===== config.mk =====
export PLATFORM = asap7
export DESIGN_NAME = dmem_access_flat
export DESIGN_NICKNAME = d
export VERILOG_FILES = /design/src/rtl/dmem_access_if.sv /design/src/rtl/dmem_access.sv /design/src/flat_wrapper.sv
export SDC_FILE = /design/constraint.sdc
export NUM_CORES = 1
export LEC_CHECK = 0
export BUFFER_PORTS_ARGS = -buffer_cell BUFx2_ASAP7_75t_R
export CORE_MARGIN = 1.5
export CORE_UTILIZATION = 45
export CORNER = BC
export CTS_CLUSTER_SIZE = 10
export DETAILED_ROUTE_END_ITERATION = 8
export PLACE_DENSITY = 0.79
export SYNTH_ARGS = -nofsm -noshare
export SYNTH_HDL_FRONTEND = slang
export SYNTH_SLANG_ARGS = --single-unit
export TNS_END_PERCENT = 30

===== constraint.sdc =====
# times in ps, capacitances in fF
create_clock -name clk -period 225 [get_ports clk]
set_input_delay 33.75 -clock clk [delete_from_list [all_inputs] [get_ports clk]]
set_output_delay 33.75 -clock clk [all_outputs]
set_load 3 [all_outputs]

===== src/rtl/dmem_access_if.sv =====
// dmem_access_if: req/gnt/rvalid data-memory bus between the load/store unit
// (master) and the data memory (slave).
interface dmem_access_if;
    logic        dmem_req;
    logic        dmem_we;
    logic [3:0]  dmem_be;
    logic [31:0] dmem_addr;
    logic [31:0] dmem_wdata;
    logic        dmem_gnt;
    logic        dmem_rvalid;
    logic [31:0] dmem_rdata;
    logic        dmem_err;

    modport master (
        output dmem_req, dmem_we, dmem_be, dmem_addr, dmem_wdata,
        input  dmem_gnt, dmem_rvalid, dmem_rdata, dmem_err
    );

    modport slave (
        input  dmem_req, dmem_we, dmem_be, dmem_addr, dmem_wdata,
        output dmem_gnt, dmem_rvalid, dmem_rdata, dmem_err
    );
endinterface


===== src/rtl/dmem_access.sv =====
// dmem_access: RV32 load/store unit on the data-memory side of the pipeline.
// Decodes size/sign, checks legality and alignment, runs one req/gnt/rvalid
// bus transaction and returns the aligned, extended load word.
// Optional feature: define DMEM_TIMEOUT_EN to add a REQ+WAIT cycle budget of
// TIMEOUT_CYCLES that ends a stuck transaction with a timeout fault.
module dmem_access #(
    parameter int TIMEOUT_CYCLES = 64
) (
    input  logic          clk,
    input  logic          rst,
    input  logic          start,
    input  logic          is_store,
    input  logic [2:0]    funct3,
    input  logic [31:0]   addr,
    input  logic [31:0]   store_data,
    output logic          busy,
    output logic          done,
    output logic [31:0]   load_data,
    output logic          fault,
    output logic [1:0]    fault_cause,
    dmem_access_if.master dmem
);
    typedef enum logic [1:0] {IDLE = 2'b00, REQ = 2'b01, WAIT = 2'b10, FIN = 2'b11} state_t;

    localparam logic [1:0] CAUSE_ILLEGAL  = 2'd0;
    localparam logic [1:0] CAUSE_MISALIGN = 2'd1;
    localparam logic [1:0] CAUSE_BUS      = 2'd2;
    localparam logic [1:0] CAUSE_TIMEOUT  = 2'd3;

    state_t      state_r, next_s;
    logic        busy_r, done_r, fault_r, req_r, we_r, pend_r;
    logic [1:0]  cause_r, pend_cause_r, lane_r;
    logic [2:0]  funct3_r;
    logic [3:0]  be_r, be_s;
    logic [31:0] load_data_r, addr_r, wdata_r, wdata_s, shifted_s, extended_s;
    logic        illegal_s, misaligned_s, timeout_s;
    logic        done_next_s, fault_next_s, load_capture_s;
    logic [1:0]  cause_next_s;

    // Decode the incoming request: legality, alignment, byte enables, lane replication.
    always_comb begin
        illegal_s    = (funct3[1:0] == 2'b11) || (is_store ? funct3[2] : (funct3 == 3'b110));
        misaligned_s = 1'b0;
        be_s         = 4'b0000;
        wdata_s      = 32'h0000_0000;
        case (funct3[1:0])
            2'b00: begin
                be_s    = 4'b0001 << addr[1:0];
                wdata_s = {4{store_data[7:0]}};
            end
            2'b01: begin
                misaligned_s = addr[0];
                be_s         = 4'b0011 << addr[1:0];
                wdata_s      = {2{store_data[15:0]}};
            end
            2'b10: begin
                misaligned_s = (addr[1:0] != 2'b00);
                be_s         = 4'b1111;
                wdata_s      = store_data;
            end
            default: begin
                misaligned_s = 1'b0;
                be_s         = 4'b0000;
                wdata_s      = 32'h0000_0000;
            end
        endcase
    end

    // Select the addressed lane of the read word and sign/zero-extend it.
    always_comb begin
        shifted_s  = dmem.dmem_rdata >> {lane_r, 3'b000};
        extended_s = shifted_s;
        case (funct3_r)
            3'b000:  extended_s = {{24{shifted_s[7]}}, shifted_s[7:0]};
            3'b001:  extended_s = {{16{shifted_s[15]}}, shifted_s[15:0]};
            3'b100:  extended_s = {24'h00_0000, shifted_s[7:0]};
            3'b101:  extended_s = {16'h0000, shifted_s[15:0]};
            default: extended_s = shifted_s;
        endcase
    end

`ifdef DMEM_TIMEOUT_EN
    localparam int CNT_W = $clog2(TIMEOUT_CYCLES) + 1;
    logic [CNT_W-1:0] cnt_r;

    // Count cycles spent in REQ/WAIT; restart on every entry to REQ.
    always_ff @(posedge clk or posedge rst) begin
        if (rst) begin
            cnt_r <= {CNT_W{1'b0}};
        end else if (state_r != REQ && next_s == REQ) begin
            cnt_r <= {CNT_W{1'b0}};
        end else if (state_r == REQ || state_r == WAIT) begin
            cnt_r <= cnt_r + CNT_W'(1);
        end
    end

    assign timeout_s = (state_r == REQ || state_r == WAIT) && (cnt_r == CNT_W'(TIMEOUT_CYCLES - 1));
`else
    assign timeout_s = 1'b0;
`endif

    // Next state plus the values the registered outputs take on the next edge.
    // A decode fault lingers one extra FIN cycle (pend_r) so done lands at T+2.
    always_comb begin
        next_s         = state_r;
        done_next_s    = 1'b0;
        fault_next_s   = 1'b0;
        cause_next_s   = 2'b00;
        load_capture_s = 1'b0;
        case (state_r)
            IDLE: begin
                if (start) begin
                    if (illegal_s || misaligned_s) begin
                        next_s = FIN;
                    end else begin
                        next_s = REQ;
                    end
                end else begin
                    next_s = IDLE;
                end
            end
            REQ: begin
                if (timeout_s) begin
                    next_s       = FIN;
                    done_next_s  = 1'b1;
                    fault_next_s = 1'b1;
                    cause_next_s = CAUSE_TIMEOUT;
                end else if (dmem.dmem_gnt) begin
                    next_s = WAIT;
                end else begin
                    next_s = REQ;
                end
            end
            WAIT: begin
                if (dmem.dmem_rvalid) begin
                    next_s      = FIN;
                    done_next_s = 1'b1;
                    if (dmem.dmem_err) begin
                        fault_next_s = 1'b1;
                        cause_next_s = CAUSE_BUS;
                    end else begin
                        load_capture_s = !we_r;
                    end
                end else if (timeout_s) begin
                    next_s       = FIN;
                    done_next_s  = 1'b1;
                    fault_next_s = 1'b1;
                    cause_next_s = CAUSE_TIMEOUT;
                end else begin
                    next_s = WAIT;
                end
            end
            FIN: begin
                if (pend_r) begin
                    next_s       = FIN;
                    done_next_s  = 1'b1;
                    fault_next_s = 1'b1;
                    cause_next_s = pend_cause_r;
                end else begin
                    next_s = IDLE;
                end
            end
            default: next_s = IDLE;
        endcase
    end

    // State register and the registered handshake/status outputs.
    always_ff @(posedge clk or posedge rst) begin
        if (rst) begin
            state_r <= IDLE;
            busy_r  <= 1'b0;
            done_r  <= 1'b0;
            fault_r <= 1'b0;
            cause_r <= 2'b00;
            req_r   <= 1'b0;
            pend_r  <= 1'b0;
        end else begin
            state_r <= next_s;
            busy_r  <= (next_s != IDLE);
            done_r  <= done_next_s;
            fault_r <= fault_next_s;
            cause_r <= cause_next_s;
            req_r   <= (next_s == REQ);
            pend_r  <= (state_r == IDLE) && (next_s == FIN);
        end
    end

    // Latch bus fields and response-shaping info when a request is accepted.
    always_ff @(posedge clk or posedge rst) begin
        if (rst) begin
            we_r         <= 1'b0;
            be_r         <= 4'b0000;
            addr_r       <= 32'h0000_0000;
            wdata_r      <= 32'h0000_0000;
            funct3_r     <= 3'b000;
            lane_r       <= 2'b00;
            pend_cause_r <= 2'b00;
        end else if (state_r == IDLE && next_s == REQ) begin
            we_r     <= is_store;
            be_r     <= be_s;
            addr_r   <= {addr[31:2], 2'b00};
            wdata_r  <= wdata_s;
            funct3_r <= funct3;
            lane_r   <= addr[1:0];
        end else if (state_r == IDLE && next_s == FIN) begin
            pend_cause_r <= illegal_s ? CAUSE_ILLEGAL : CAUSE_MISALIGN;
        end
    end

    // Load result register; untouched by stores and faults.
    always_ff @(posedge clk or posedge rst) begin
        if (rst) begin
            load_data_r <= 32'h0000_0000;
        end else if (load_capture_s) begin
            load_data_r <= extended_s;
        end
    end

    assign busy            = busy_r;
    assign done            = done_r;
    assign fault           = fault_r;
    assign fault_cause     = cause_r;
    assign load_data       = load_data_r;
    assign dmem.dmem_req   = req_r;
    assign dmem.dmem_we    = we_r;
    assign dmem.dmem_be    = be_r;
    assign dmem.dmem_addr  = addr_r;
    assign dmem.dmem_wdata = wdata_r;
endmodule


===== src/flat_wrapper.sv =====
// flat-port wrapper written by rule: the top's interface ports become plain ports
module dmem_access_flat 
#(
    parameter int TIMEOUT_CYCLES = 64
)
  (clk, rst, start, is_store, funct3, addr, store_data, busy, done, load_data, fault, fault_cause, dmem_dmem_req, dmem_dmem_we, dmem_dmem_be, dmem_dmem_addr, dmem_dmem_wdata, dmem_dmem_gnt, dmem_dmem_rvalid, dmem_dmem_rdata, dmem_dmem_err);
  dmem_access_if dmem_i ();
  input  logic clk;
  input  logic rst;
  input  logic start;
  input  logic is_store;
  input  logic [2:0] funct3;
  input  logic [31:0] addr;
  input  logic [31:0] store_data;
  output logic busy;
  output logic done;
  output logic [31:0] load_data;
  output logic fault;
  output logic [1:0] fault_cause;
  output wire logic [$bits(dmem_i.dmem_req)-1:0] dmem_dmem_req;
  output wire logic [$bits(dmem_i.dmem_we)-1:0] dmem_dmem_we;
  output wire logic [$bits(dmem_i.dmem_be)-1:0] dmem_dmem_be;
  output wire logic [$bits(dmem_i.dmem_addr)-1:0] dmem_dmem_addr;
  output wire logic [$bits(dmem_i.dmem_wdata)-1:0] dmem_dmem_wdata;
  input wire logic [$bits(dmem_i.dmem_gnt)-1:0] dmem_dmem_gnt;
  input wire logic [$bits(dmem_i.dmem_rvalid)-1:0] dmem_dmem_rvalid;
  input wire logic [$bits(dmem_i.dmem_rdata)-1:0] dmem_dmem_rdata;
  input wire logic [$bits(dmem_i.dmem_err)-1:0] dmem_dmem_err;
  assign dmem_dmem_req = dmem_i.dmem_req;
  assign dmem_dmem_we = dmem_i.dmem_we;
  assign dmem_dmem_be = dmem_i.dmem_be;
  assign dmem_dmem_addr = dmem_i.dmem_addr;
  assign dmem_dmem_wdata = dmem_i.dmem_wdata;
  assign dmem_i.dmem_gnt = dmem_dmem_gnt;
  assign dmem_i.dmem_rvalid = dmem_dmem_rvalid;
  assign dmem_i.dmem_rdata = dmem_dmem_rdata;
  assign dmem_i.dmem_err = dmem_dmem_err;
  dmem_access #(.TIMEOUT_CYCLES(TIMEOUT_CYCLES)) u_core (.clk(clk), .rst(rst), .start(start), .is_store(is_store), .funct3(funct3), .addr(addr), .store_data(store_data), .busy(busy), .done(done), .load_data(load_data), .fault(fault), .fault_cause(fault_cause), .dmem(dmem_i));
endmodule

* Word-level counts from Yosys, hierarchy flattened
Cells that the tools add are included.
** Storage, ports and cells
- Flip-flop bits (word level) :: 115
- Input port bits :: 106
- Word-level logic and storage cells :: 67
- Output and inout port bits :: 107
** Operators by class
- Bitwise gates (word level) :: 1
- Multiplexer cells :: 25
- Shift-type cells :: 3
- Equal/unequal tests :: 12
- Reduce and logical (&&, ||, !) cells :: 11
** Operator list (number)
- 32-bit one-hot mux with 4 select lines :: 1
- 32-bit one-hot mux with 3 select lines :: 1
- 32-bit by 5-bit right shift with 32-bit output :: 1
- 2-bit 2-to-1 mux :: 7
- 4-bit one-hot mux with 3 select lines :: 1
- 2-bit == test (second input constant) :: 5
- 1-bit 2-to-1 mux :: 10
- 3-bit == test (second input constant) :: 3
- 2-bit one-hot mux with 4 select lines :: 1
- 2-bit by 1-bit == test with 1-bit output (second input constant) :: 3
- 1-bit one-hot mux with 2 select lines :: 3
- 2-bit logical NOT :: 2
- 2-bit one-hot mux with 2 select lines :: 1
- 2-bit nonzero test :: 2
- 1-bit by 2-bit left shift with 4-bit output (first input constant) :: 1
- 2-bit by 2-bit left shift with 4-bit output (first input constant) :: 1
- 3-bit by 1-bit == test with 1-bit output (second input constant) :: 1
- 3-bit logical NOT :: 1
- 1-bit logical AND :: 2
- 1-bit logical OR :: 2
- 2-bit AND reduction :: 1
- 1-bit logical NOT :: 1
- 1-bit NOT :: 1

* Logic depth before layout (Yosys ltp)
Gate-level depths: netlist of run 1.
- Word-level depth :: 11
- Gate-level depth with buffers :: 8

* Worst setup path after synthesis of run 1
OpenSTA, ideal clock, no wires.
- Path type :: register to register
- From :: register u_core.lane_r[1]
- To :: register u_core.load_data_r[15], in the netlist u_core.load_data[15]
- Path slack :: 42.3 ps
- Buffers on the path :: 2
- Arrival time :: 167.3 ps
- Cell stages (with the launch flop) :: 8
- Setup time :: 15.4 ps
- Cells stage by stage :: DFFASRHQNx1 > INVx2 > AO21x1 > AND4x1 > AOI211x1 > BUFx6f > BUFx6f > AOI22x1
** Between the ends
- Longest elaborated chain between the ends :: 2
** RTL lines
- from (decl) :: line dmem_access.sv:32 : logic [1:0] cause_r, pend_cause_r, lane_r;
- from (signal assigned) :: line dmem_access.sv:204 : lane_r <= addr[1:0];
- 32-bit by 5-bit right shift with 32-bit output :: line dmem_access.sv:71 : shifted_s = dmem.dmem_rdata >> {lane_r, 3'b000};
- 32-bit one-hot mux with 4 select lines :: line dmem_access.sv:73 : case (funct3_r)
- to (signal assigned) :: line dmem_access.sv:215 : load_data_r <= extended_s;
- to (decl) :: line dmem_access.sv:35 : logic [31:0] load_data_r, addr_r, wdata_r, wdata_s, shifted_s, extended_s;
Every way passes these cells.
A chain may end at the register's enable or synchronous reset.

* Worst setup path after layout of run 1
- From :: register u_core.state_r[0]
- To :: register u_core.load_data_r[10], in the netlist u_core.load_data[10]
** Between the ends
- Longest elaborated chain between the ends :: 2
** RTL lines
- from (decl) :: line dmem_access.sv:30 : state_t state_r, next_s;
- from (signal assigned) :: line dmem_access.sv:178 : state_r <= next_s;
- 2-bit == test :: line dmem_access.sv:110 : case (state_r)
- 1-bit 2-to-1 mux :: line dmem_access.sv:110
Every way passes these cells.

==> results of run 1 <==
## kinds of logic after synthesis
| family | after synthesis | synth area share (%) |
|---|---|---|
| other | 2 | 0.0972 |
| and+or+nand+nor | 134 | 13.2 |
| AOI/OAI and AO/OA | 223 | 27.8 |
| buffers and inverters | 167 | 10.9 |
| DFF | 114 | 48.0 |
## placed cells by master, fill, tap and decap left out, types with 4 or more instances in the layout
cell                       n
OR2x2_ASAP7_75t_R         11
AND3x1_ASAP7_75t_R        14
AOI21x1_ASAP7_75t_R       19
BUFx2_ASAP7_75t_R        276
AO221x1_ASAP7_75t_R       24
BUFx6f_ASAP7_75t_R        10
OR3x1_ASAP7_75t_R         37
OA21x2_ASAP7_75t_R        83
INVx5_ASAP7_75t_R          7
AOI22x1_ASAP7_75t_R       24
DFFASRHQNx1_ASAP7_75t_R  114
BUFx3_ASAP7_75t_R         11
OA211x2_ASAP7_75t_R        6
AO21x2_ASAP7_75t_R         8
BUFx10_ASAP7_75t_R        16
NOR2x1_ASAP7_75t_R         4
TIEHIx1_ASAP7_75t_R      114
NAND2x1_ASAP7_75t_R       21
INVx1_ASAP7_75t_R        116
AO21x1_ASAP7_75t_R        46
AND2x2_ASAP7_75t_R        40
AO22x1_ASAP7_75t_R         7
## critical path, cell delays in order (launching register included)
cell and delay (ps):
DFFASRHQNx1_ASAP7_75t_R 49, NAND2x1_ASAP7_75t_R 10, OR4x2_ASAP7_75t_R 56, AOI211x1_ASAP7_75t_R 55, AOI22x1_ASAP7_75t_R 16
## through the flow
step | area [um2] | hold WS [ps] | util (%) | total power [W]
floorplan | 95.0 | 35.4 | - | 0.00320
global placement | 111 | 38.3 | 57.3 | 0.00377
detailed placement | 111 | 38.5 | 57.3 | 0.00379
CTS | 121 | 0.366 | 62.4 | 0.00471
global route | 121 | 0.186 | 62.5 | 0.00484
finish | 121 | 2.58 | 62.5 | 0.00469
## flip-flops by register name (all words and copies together), names as in the netlist
signal                  count
u_core.done                 1
u_core.lane_r               2
u_core.fault_cause          2
u_core.dmem.dmem_req        1
u_core.fault                1
u_core.dmem.dmem_addr      30
u_core.busy                 1
u_core.dmem.dmem_wdata     32
u_core.load_data           32
u_core.dmem.dmem_be         4
u_core.pend_r               1
u_core.state_r              2
u_core.funct3_r             3
u_core.dmem.dmem_we         1
u_core.pend_cause_r         1
## final cells by class
type,count,share of cell area [%]
flip-flops and latches,114,35.6
multi-input cells,357,30.4
repair buffers,297,18.6
inverters,119,4.33
tie cells,116,4.18
clock buffers,20,3.26
well taps,102,2.45
clock inverters,12,1.12
## power by group through the flow
| stage | sequential [W] | clock [W] | combinational (W) |
|---|---|---|---|
| global placement | 0.00156 | 0 | 0.00221 |
| floorplan | 0.00153 | 0 | 0.00167 |
| CTS | 0.00155 | 0.000901 | 0.00226 |
| detailed placement | 0.00156 | 0 | 0.00222 |
| finish | 0.00155 | 0.000894 | 0.00224 |
| global route | 0.00157 | 0.000929 | 0.00235 |
## per-layer routing
| layer | up-vias | global-route usage, % | wire length, um |
|---|---|---|---|
| M1 | 2782 | - | - |
| M2 | 3976 | 20.0 | 770 |
| M3 | 662 | 17.5 | 1060 |
| M4 | 139 | 4.51 | 326 |
| M5 | 0 | 4.02 | 145 |
| M6 | 0 | 0 | 0 |
| M7 | - | 0 | 0 |
## worst paths after layout
path | startpoint | endpoint | slack [ps] | cells after the start
max in group asynchronous | rst | u_core.dmem.dmem_wdata[22] | 152 | 4
max reg2reg | u_core.state_r[0] | u_core.load_data[10] | 19 | 4
min | store_data[11] | u_core.dmem.dmem_wdata[27] | 3 | 3
min in group asynchronous | rst | u_core.dmem.dmem_addr[4] | 4 | 3
max | u_core.state_r[0] | u_core.load_data[10] | 19 | 4
min reg2reg | u_core.load_data[24] | u_core.load_data[24] | 39 | 1
==> impl_summary.md, run 1 <==
Clock tree
The clock latency of the later-clocked register in the worst-skew pair is 61 ps. The post-CTS resize count is 0. The number of buffers on the longest clock path is 2. The tree is rooted in a BUFx4_ASAP7_75t_R. The level count of the clock H-tree is 4.

CTS saw 114 sinks. After clock tree synthesis, the clock-pin slew on the worst setup and hold paths is 11 ps. For this design, the CTS-stage hold fixing added 64 buffers.

The number of setup buffers added after CTS is 0. The TritonCTS clock tree is built. Clock tree synthesis inserted a total of 17 buffers.

Worst setup path
The element type at the critical path end is a flip-flop. Data on the critical path arrives at its endpoint at 257 ps. The type of element launching the critical path is a flip-flop.

The top fanout value on the critical path is 15. The worst setup path is of the reg2reg kind. The data required time of the worst path is 276 ps.

Route
The number of nets with antenna violations after detailed routing is 0. After detailed routing, the number of vias per cell comes to 6.65. Summing over every cut layer, the via total after detailed routing is 7559. The total length of routed wires is 2300 um. The wire length per cell after detailed routing is 2.02 um. In this run, the number of DRC markers left after iteration 0 of detailed routing was 169. The first detailed-routing pass ran for 4 iterations. After detailed routing, the number of remaining DRC violations is 0.

Timing
Timing would allow up to 4870 MHz. Across the routed clock network, the largest skew measured is 3.42 ps. The shortest clock period the worst path allows after layout is 206 ps. The number of failing hold endpoints at the final stage came to 0. The max-slew violation count came to 0. The post-route fraction of the period consumed by the critical path is 91.3%. The transition time at the pin with the least slew margin is 104 ps. Headroom to the max-slew limit came out at 67.5%.

In the final timing run, aggregate negative setup slack is 0 ps. Setup slack on the critical path of the routed design comes to 19.5 ps. Setup repair after global routing left no endpoint under its margin. The final-report setup violation count is 0.

Pwr
The power density over the cells is 38600 nW/um2. The fraction of power consumed by the clock network is 19.1%. The share of total power dissipated in combinational logic is 47.9%. The cell internal power dissipation is 0.00293 W.

The cell leakage power is 59.9 nW. The share of total power dissipated in sequential elements is 33.0%. Net switching is 37.5% of the power. The net switching power of the design is 0.00176 W. The maximum vdd drop is 9.97 mV.

Synthesis
The most used flip-flop cell after synthesis is DFFASRHQNx1_ASAP7_75t_R. Ranked by total cell area, the synthesized netlist is headed by DFFASRHQNx1_ASAP7_75t_R 48%, OA21x2_ASAP7_75t_R 9.4%, INVx1_ASAP7_75t_R 5.7%. The gate count after technology mapping is 640. The post-synthesis async set-or-reset flop share is 100%. The count of distinct cell types in the synthesized netlist is 31. In this run, synthesis produced a sequential element count of 114. The count of yosys warnings during synthesis is 1. By instance count, the leading cell after synthesis is INVx1_ASAP7_75t_R. The area of the mapped netlist is 90.0 um2. The average footprint of a synthesized cell is 0.141 um2. The leading area contributor after synthesis is DFFASRHQNx1_ASAP7_75t_R. In the synthesized netlist, the cells that appear most often are 117 x INVx1_ASAP7_75t_R, 114 x DFFASRHQNx1_ASAP7_75t_R, 83 x OA21x2_ASAP7_75t_R. The top cell type by area accounts for 48.0% of the synthesized area. The sequential area share after synthesis is 48.0%.

Floorplan
The starting utilization of the core area is 46.4%. The area enclosed by the die boundary is 294 um2. 213 I/O pins were placed. After floorplanning, the core was divided into 51 placement rows. The floorplan die height is 17.1 um. The total area inside the core boundary comes to 194 um2. The die is 17.1 um wide.

Global route
The largest net degree at the start of global routing is 46. For this run the aggregate overflow at the end of global routing stands at 0. The first global-routing pass estimated 3560 um of wire. The via count of the first global-routing pass is 6871. The total routing usage reported by global routing is 9.32%.

Place
Input and output buffers added on the ports amount to 210. The global placement routability congestion is 0.590. Timing analysis after detailed placement gives a worst setup slack of 23.3 ps.

Including well taps, the total number of placed cells is 1039. The HPWL after detailed placement is 1720 um.

Cells and area
The register area is 43.2 um2. Counting the fill cells in the layout gives 1024. The count of non-filler cells in the finished layout is 1137.

The number of antenna diodes in the final layout is 0. The growth of design area from synthesis to finish is 34.7%. The share of final-layout standard cells stronger than drive strength 1 is 46.8%.

The net count of the finished layout is 1128. The multi-input combinational cells in the finished layout cover a total of 36.9 um2.

Min path
The min-delay analysis places its worst path in the category in2reg.

Outcome
The run finished with clean final reports.

Flow run
Max-cap violations in this run came to 0.
Note: power is estimated with default switching activity, not from simulation.
==> run 2: changes to the inputs <==
--- a/config.mk
+++ b/config.mk
@@ -12,6 +12,7 @@
 export CTS_CLUSTER_SIZE = 10
 export DETAILED_ROUTE_END_ITERATION = 8
 export PLACE_DENSITY = 0.79
+export RECOVER_POWER = 100
 export SYNTH_ARGS = -nofsm -noshare
 export SYNTH_HDL_FRONTEND = slang
 export SYNTH_SLANG_ARGS = --single-unit
==> run 2 against run 1 <==
  * Register-to-register slack lost 6 ps
  * Clock power is essentially flat
  * Critical path depth increased by 1
  * Global-route usage stayed put
  * Sequential share of layout area up 0.19 points
  * Die area unchanged
  * Hold slack barely moved
  * Critical endpoint is now u_core.load_data[4]
==> impl_summary.md, run 2 (synthesis gave the netlist of run 1 again) <==
Floorplan
The area of the placeable core came to 194 um2 (unchanged). The count of pins on the block boundary is 213 (unchanged). The standard-cell row count is 51 (unchanged).

The starting utilization of the core area is 46.4% (unchanged). The floorplan die height was 17.1 um (unchanged). The area enclosed by the die boundary is 294 um2 (unchanged). The horizontal extent of the die is 17.1 um (unchanged).

Clock tree
The number of buffers on the longest clock path was 2 (unchanged). The root buffer selected by CTS is BUFx4_ASAP7_75t_R. The clock slew at the register clock pins of the worst setup and hold paths is 11 ps (about the same). The clock latency of the later-clocked register in the worst-skew pair came to 61 ps (about the same). The TritonCTS clock tree is built.

The level count of the clock H-tree is 4 (unchanged). The clock sink count is 114 (unchanged). The number of buffers created by CTS is 17 (unchanged).

Route
The M2 layer wirelength in the final routing is 765 um (-0.65%). The total length of routed wires is 2310 um (+0.48%). The highest metal layer with signal wires is M5.

The number of iterations in the first detailed-routing pass is 4 (unchanged). The wire length on M3 came to 1060 um (+0.28%). The post-detailed-route DRC marker count is 0 (unchanged). The via count normalized by instance count was 6.66 (+0.19%). The M4 wire length is 338 um (+3.7%). The wire length per cell after detailed routing came to 2.03 um (+0.48%). The count of vias placed by the detailed router is 7573 (+0.19%). The number of nets with antenna violations after detailed routing is 0 (unchanged). The number of design-rule violations left by the first detailed-router iteration was 171 (+1.2%).

Worst setup path
The top fanout value on the critical path is 15 (unchanged). The element type at the critical path end is a flip-flop. The data required time of the worst path was 271 ps (-5 ps). The worst setup path is launched from a flip-flop. The critical path data arrival time is 258 ps (about the same).

The worst setup path is of the reg2reg kind. The register-to-register setup slack is 13 ps (-6 ps).

Place
The number of placed instances with taps included is 1039 (unchanged). The number of buffers added on ports is 210 (unchanged). The HPWL reported at the end of detailed placement was 1720 um (unchanged).

The global placement routability congestion came to 0.590 (unchanged).

Cells and area
From synthesis to final layout, the design area changed by 34.0%. The diode insertion count for antenna repair is 0 (unchanged). The post-layout net count came to 1128 (unchanged). The total of fill cells in the finished design is 1032 (+0.78%). The leading cell type in the layout, fill and taps excluded is BUFx2_ASAP7_75t_R.

In the layout the commonest cells are 287 x BUFx2_ASAP7_75t_R, 117 x INVx1_ASAP7_75t_R, 114 x DFFASRHQNx1_ASAP7_75t_R, 114 x TIEHIx1_ASAP7_75t_R, 83 x OA21x2_ASAP7_75t_R. The count of non-filler cells in the finished layout is 1137 (unchanged). The share of final-layout standard cells stronger than drive strength 1 came to 46.6% (-0.19 points).

Timing
The max-slew violation count is 0 (unchanged). Setup repair after global routing left no endpoint under its margin. The final sum of negative setup slack is 0 ps (unchanged). The max-slew headroom at the worst pin is 44.9% (-23 points). The number of failing hold endpoints at the final stage is 0 (unchanged). The achievable clock frequency is 4720 MHz (-2.9%). The final-report setup violation count is 0 (unchanged). The shortest clock period the worst path allows after layout is 212 ps (+6.21 ps). The post-route fraction of the period consumed by the critical path came to 94.1% (+2.8 points). The clock skew after layout is 3.34 ps (-0.0846 ps). The transition time at the pin with the least slew margin is 176 ps (+72.1 ps).

Outcome
The run finished with clean final reports.

Global route
The wire length of the first global-routing pass was 3560 um (unchanged). The total overflow reported by the global router came to 0 (unchanged). The total routing usage reported by global routing was 9.32% (unchanged). The via count of the first global-routing pass came to 6871 (unchanged). The largest net degree at the start of global routing is 46 (unchanged).

Pwr
The cell internal power dissipation is 0.00292 W (-0.35%). The power density over the cells was 38800 nW/um2 (+0.32%). The cell leakage power was 58.8 nW (-2.0%). The combinational fraction of design power came to 47.7% (-0.2 points).

The share of power burned in registers is 33.1% (about the same). The fraction of power consumed by the clock network was 19.2% (about the same). The maximum vdd drop is 9.99 mV (+0.11%).

The net switching power of the design is 0.00176 W (about the same). The fraction of power spent switching nets is 37.6% (+0.086 points).

Min path
The worst min-delay path class is in2reg.

Flow run
The count of maximum capacitance violations is 0 (unchanged).
[run 2: worst paths after layout]
kind | start | end | cells past startpoint
setup / recovery | u_core.state_r[0] | u_core.load_data[4] | 5
hold / removal | store_data[11] | u_core.dmem.dmem_wdata[27] | 3
setup reg to reg | u_core.state_r[0] | u_core.load_data[4] | 5
hold reg to reg | u_core.load_data[24] | u_core.load_data[24] | 1
max in group asynchronous | rst | u_core.dmem.dmem_addr[28] | 4
min in group asynchronous | rst | u_core.dmem.dmem_addr[4] | 3
[run 2: stage by stage]
stage | cell area, um2 | worst slack [ps] | hold slack, ps | utilization [%] | total power, W
2_1_floorplan | 95.0 | 42.3 | 35.4 | - | 0.00320
3_3_place_gp | 111 | 26.5 | 38.3 | 57.3 | 0.00377
3_5_place_dp | 111 | 23.3 | 38.5 | 57.3 | 0.00379
4_1_cts | 121 | 22.4 | 0.366 | 62.4 | 0.00471
5_1_grt | 121 | 7.93 | 0.240 | 62.2 | 0.00483
6_report | 121 | 13.3 | 2.59 | 62.2 | 0.00468
[run 2: worst max-delay path, cell delays in order, from the launching register on]
cell	delay, ps
DFFASRHQNx1_ASAP7_75t_R	49
NAND2x1_ASAP7_75t_R	10
OR4x2_ASAP7_75t_R	56
BUFx2_ASAP7_75t_R	44
NAND2x1_ASAP7_75t_R	15
OA21x2_ASAP7_75t_R	17
[run 2: layout make-up]
class,count,area (um2),area share [%]
Tap cell,102,2.97,2.47
Clock inverter,12,1.36,1.12
Timing Repair Buffer,297,22.0,18.2
Clock buffer,20,3.95,3.28
Multi-Input combinational cell,357,36.9,30.6
Tie cell,116,5.07,4.21
Inverter,119,5.23,4.34
Sequential cell,114,43.2,35.8
[run 2: what timing repair did]
item | CTS | global route
endpoints found under the hold margin | 88 | 2
setup buffers | 0 | 0
endpoints found under the setup margin | 0 | 0
hold buffers | 64 | 2
gates resized for setup | 0 | 0
[run 2: power groups by stage]
stage,logic (W),clock network [W],registers (W)
floorplan,0.00167,0,0.00153
detailed placement,0.00222,0,0.00156
CTS,0.00226,0.000901,0.00155
global route,0.00233,0.000929,0.00157
global placement,0.00221,0,0.00156
finish,0.00223,0.000897,0.00155
[run 2: layer usage]
metal  vias to the layer above  track usage [%]
M7                           -                0
M6                           0                0
M5                           0             4.02
M4                         141             4.51
M3                         657             17.5
M2                        3993             20.0
M1                        2782                -
==> run 3: changes to the inputs <==
--- a/config.mk
+++ b/config.mk
@@ -7,11 +7,11 @@
 export LEC_CHECK = 0
 export BUFFER_PORTS_ARGS = -buffer_cell BUFx2_ASAP7_75t_R
 export CORE_MARGIN = 1.5
-export CORE_UTILIZATION = 45
+export CORE_UTILIZATION = 48
 export CORNER = BC
 export CTS_CLUSTER_SIZE = 10
 export DETAILED_ROUTE_END_ITERATION = 8
-export PLACE_DENSITY = 0.79
+export PLACE_DENSITY = 0.83
 export RECOVER_POWER = 100
 export SYNTH_ARGS = -nofsm -noshare
 export SYNTH_HDL_FRONTEND = slang
==> run 3 against run 2 <==
  * First-iteration DRC count increased by 33%
  * Clock skew down 0.72 ps
  * Global-route usage increased by 0.55 points
  * Fmax fell by 2.9%
  * Die area down 5.2%
  * Clock-buffer cell count increased by 3
  * Critical path type unchanged
  * Largest cell class unchanged
==> impl_summary.md, run 3 (synthesis gave the netlist of run 1 again) <==
Global route
The via count of the first global-routing pass is 6879 (+0.12%). The M4 track utilization from global routing is 4.57% (+0.064 points). The M3 layer usage reported by global route came to 18.7% (+1.2 points). The wire length of the first global-routing pass is 3560 um (about the same). The total routing usage reported by global routing came to 9.87% (+0.55 points). M2 is the most crowded layer. The global routing M2 resource utilization was 21.1% (+1.2 points). The largest net degree at the start of global routing was 43 (-6.5%). The total overflow reported by the global router came to 0 (unchanged).

Clock tree
The number of buffers created by CTS is 17 (unchanged). The clock slew at the register clock pins of the worst setup and hold paths came to 11 ps (about the same). The clock sink count is 114 (unchanged). The number of buffers on the longest clock path came to 2 (unchanged). The root buffer selected by CTS is BUFx4_ASAP7_75t_R. The TritonCTS clock tree is built. The clock latency of the later-clocked register in the worst-skew pair is 60 ps (about the same). The level count of the clock H-tree came to 4 (unchanged). The post-CTS resize count is 0 (unchanged).

Route
The number of design-rule violations left by the first detailed-router iteration came to 227 (+33%). The number of iterations in the first detailed-routing pass is 4 (unchanged). The via count normalized by instance count came to 6.59 (-1.0%). The total length of routed wires is 2300 um (-0.39%). The wire length on M3 is 1090 um (+2.4%). The count of vias placed by the detailed router is 7491 (-1.1%). The number of nets with antenna violations after detailed routing is 0 (unchanged). The M4 wire length is 332 um (-1.8%). The wire length per cell after detailed routing is 2.03 um (-0.30%). The M2 layer wirelength in the final routing is 746 um (-2.5%). The post-detailed-route DRC marker count is 0 (unchanged).

Worst setup path
The depth of the worst register-to-register path is 4 (-1). The endpoint identified for the worst register-to-register timing path is u_core.dmem.dmem_addr[20]. The worst setup path category is reg2reg.

The critical path data arrival time is 265 ps (+7 ps). The worst setup path is launched from a flip-flop. The element type at the critical path end is a flip-flop.

The data required time of the worst path came to 272 ps (about the same). The register-to-register setup slack came to 7 ps (-6 ps). The startpoint identified for the worst register-to-register timing path is u_core.state_r[0]. The top fanout value on the critical path is 42 (+27).

Timing
Setup repair after global routing left no endpoint under its margin. The transition time at the pin with the least slew margin is 179 ps (+2.45 ps). The post-route fraction of the period consumed by the critical path is 96.9% (+2.8 points).

The achievable clock frequency was 4590 MHz (-2.9%). The clock skew after layout came to 2.62 ps (-0.719 ps). The max-slew violation count is 0 (unchanged).

The number of failing hold endpoints at the final stage is 0 (unchanged). The max-slew headroom at the worst pin is 44.2% (-0.77 points). The final-report setup violation count came to 0 (unchanged).

The final sum of negative setup slack is 0 ps (unchanged). The shortest clock period the worst path allows after layout was 218 ps (+6.25 ps).

Min path
The worst hold path terminates at u_core.dmem.dmem_wdata[11]. In this run the worst hold path is classified as in2reg. The worst hold path stage count came to 3 (unchanged). The worst hold path begins at store_data[11].

Floorplan
The area enclosed by the die boundary is 279 um2 (-5.2%). The horizontal extent of the die was 16.7 um (-2.6%). The standard-cell row count came to 50 (-2.0%). The count of pins on the block boundary is 213 (unchanged). The starting utilization of the core area came to 48.8% (+2.4 points). The area of the placeable core is 184 um2 (-5.0%). The floorplan die height is 16.7 um (-2.6%).

Flow run
The count of maximum capacitance violations is 0 (unchanged).

Cells and area
The post-layout net count is 1130 (+0.18%). In the layout the commonest cells are 287 x BUFx2_ASAP7_75t_R, 119 x INVx1_ASAP7_75t_R, 114 x DFFASRHQNx1_ASAP7_75t_R, 114 x TIEHIx1_ASAP7_75t_R, 83 x OA21x2_ASAP7_75t_R. The share of final-layout standard cells stronger than drive strength 1 is 46.5% (about the same). Relative to the synthesized area, the layout overhead comes to 33.9%.

The diode insertion count for antenna repair was 0 (unchanged). The count of non-filler cells in the finished layout was 1136 (-0.088%). The leading cell type in the layout, fill and taps excluded is BUFx2_ASAP7_75t_R.

Outcome
The run finished with clean final reports.

Place
The HPWL reported at the end of detailed placement is 1700 um (-1.1%). The number of placed instances with taps included is 1037 (-0.19%). The global placement routability congestion is 0.589 (about the same). The number of buffers added on ports was 210 (unchanged).

Pwr
The power density over the cells was 38700 nW/um2 (-0.27%). The cell leakage power is 58.9 nW (+0.24%). The maximum vdd drop was 9.44 mV (-5.5%).
[run 3: layout make-up]
class,instances,area (um2)
Fill cell,940,63.9
Sequential cell,114,43.2
Multi-Input combinational cell,357,36.9
Timing Repair Buffer,299,22.2
Inverter,119,5.21
Tie cell,116,5.07
Clock buffer,23,4.32
Tap cell,100,2.92
Clock inverter,8,0.627
[run 3: metrics by stage]
| step | instance area [um2] | setup WS, ps | util [%] | power [W] | hold WS, ps |
|---|---|---|---|---|---|
| after floorplan | 95.0 | 42.3 | - | 0.00320 | 35.4 |
| after global placement | 111 | 22.9 | 60.3 | 0.00377 | 38.3 |
| after detailed placement | 111 | 21.3 | 60.3 | 0.00379 | 38.3 |
| after CTS | 121 | 23.3 | 65.5 | 0.00468 | 0.919 |
| after global routing | 120 | 3.74 | 65.3 | 0.00481 | 0.0983 |
| final | 120 | 7.02 | 65.3 | 0.00466 | 1.77 |
[run 3: metal layers]
layer / up-vias / share of wire (%)
M7: - / 0
M6: 0 / 0
M5: 0 / 5.9
M4: 139 / 14
M3: 670 / 47
M2: 3897 / 32
M1: 2785 / -
[run 3: how the worst max path moves through the flow]
stage	startpoint	endpoint	slack (ps)
6_report	u_core.state_r[0]	u_core.dmem.dmem_addr[20]	7
5_1_grt	u_core.state_r[0]	u_core.load_data[1]	4
4_1_cts	u_core.state_r[0]	u_core.load_data[12]	23
3_5_place_dp	funct3[0]	u_core.dmem.dmem_addr[17]	21
3_3_place_gp	funct3[0]	u_core.dmem.dmem_addr[15]	23
2_1_floorplan	u_core.lane_r[1]	u_core.load_data[15]	42
[run 3: what timing repair did]
| action | CTS | global route |
|---|---|---|
| endpoints found under the hold margin | 87 | 4 |
| hold buffers | 64 | 4 |
| setup buffers | 0 | 0 |
[run 3: worst max-delay path: stages, from the launching register on]
cell and delay [ps]:
DFFASRHQNx1_ASAP7_75t_R 59, AND3x1_ASAP7_75t_R 38, AND2x4_ASAP7_75t_R 31, BUFx3_ASAP7_75t_R 34, OA21x2_ASAP7_75t_R 20
[run 3: where the power goes]
| group | total [W] | internal, W | switching [W] | leakage, nW |
|---|---|---|---|---|
| Sequential | 0.00155 | 0.00135 | 0.000205 | 13.6 |
| Combinational | 0.00223 | 0.00105 | 0.00118 | 40.8 |
| Clock | 0.000871 | 0.000542 | 0.000329 | 4.45 |
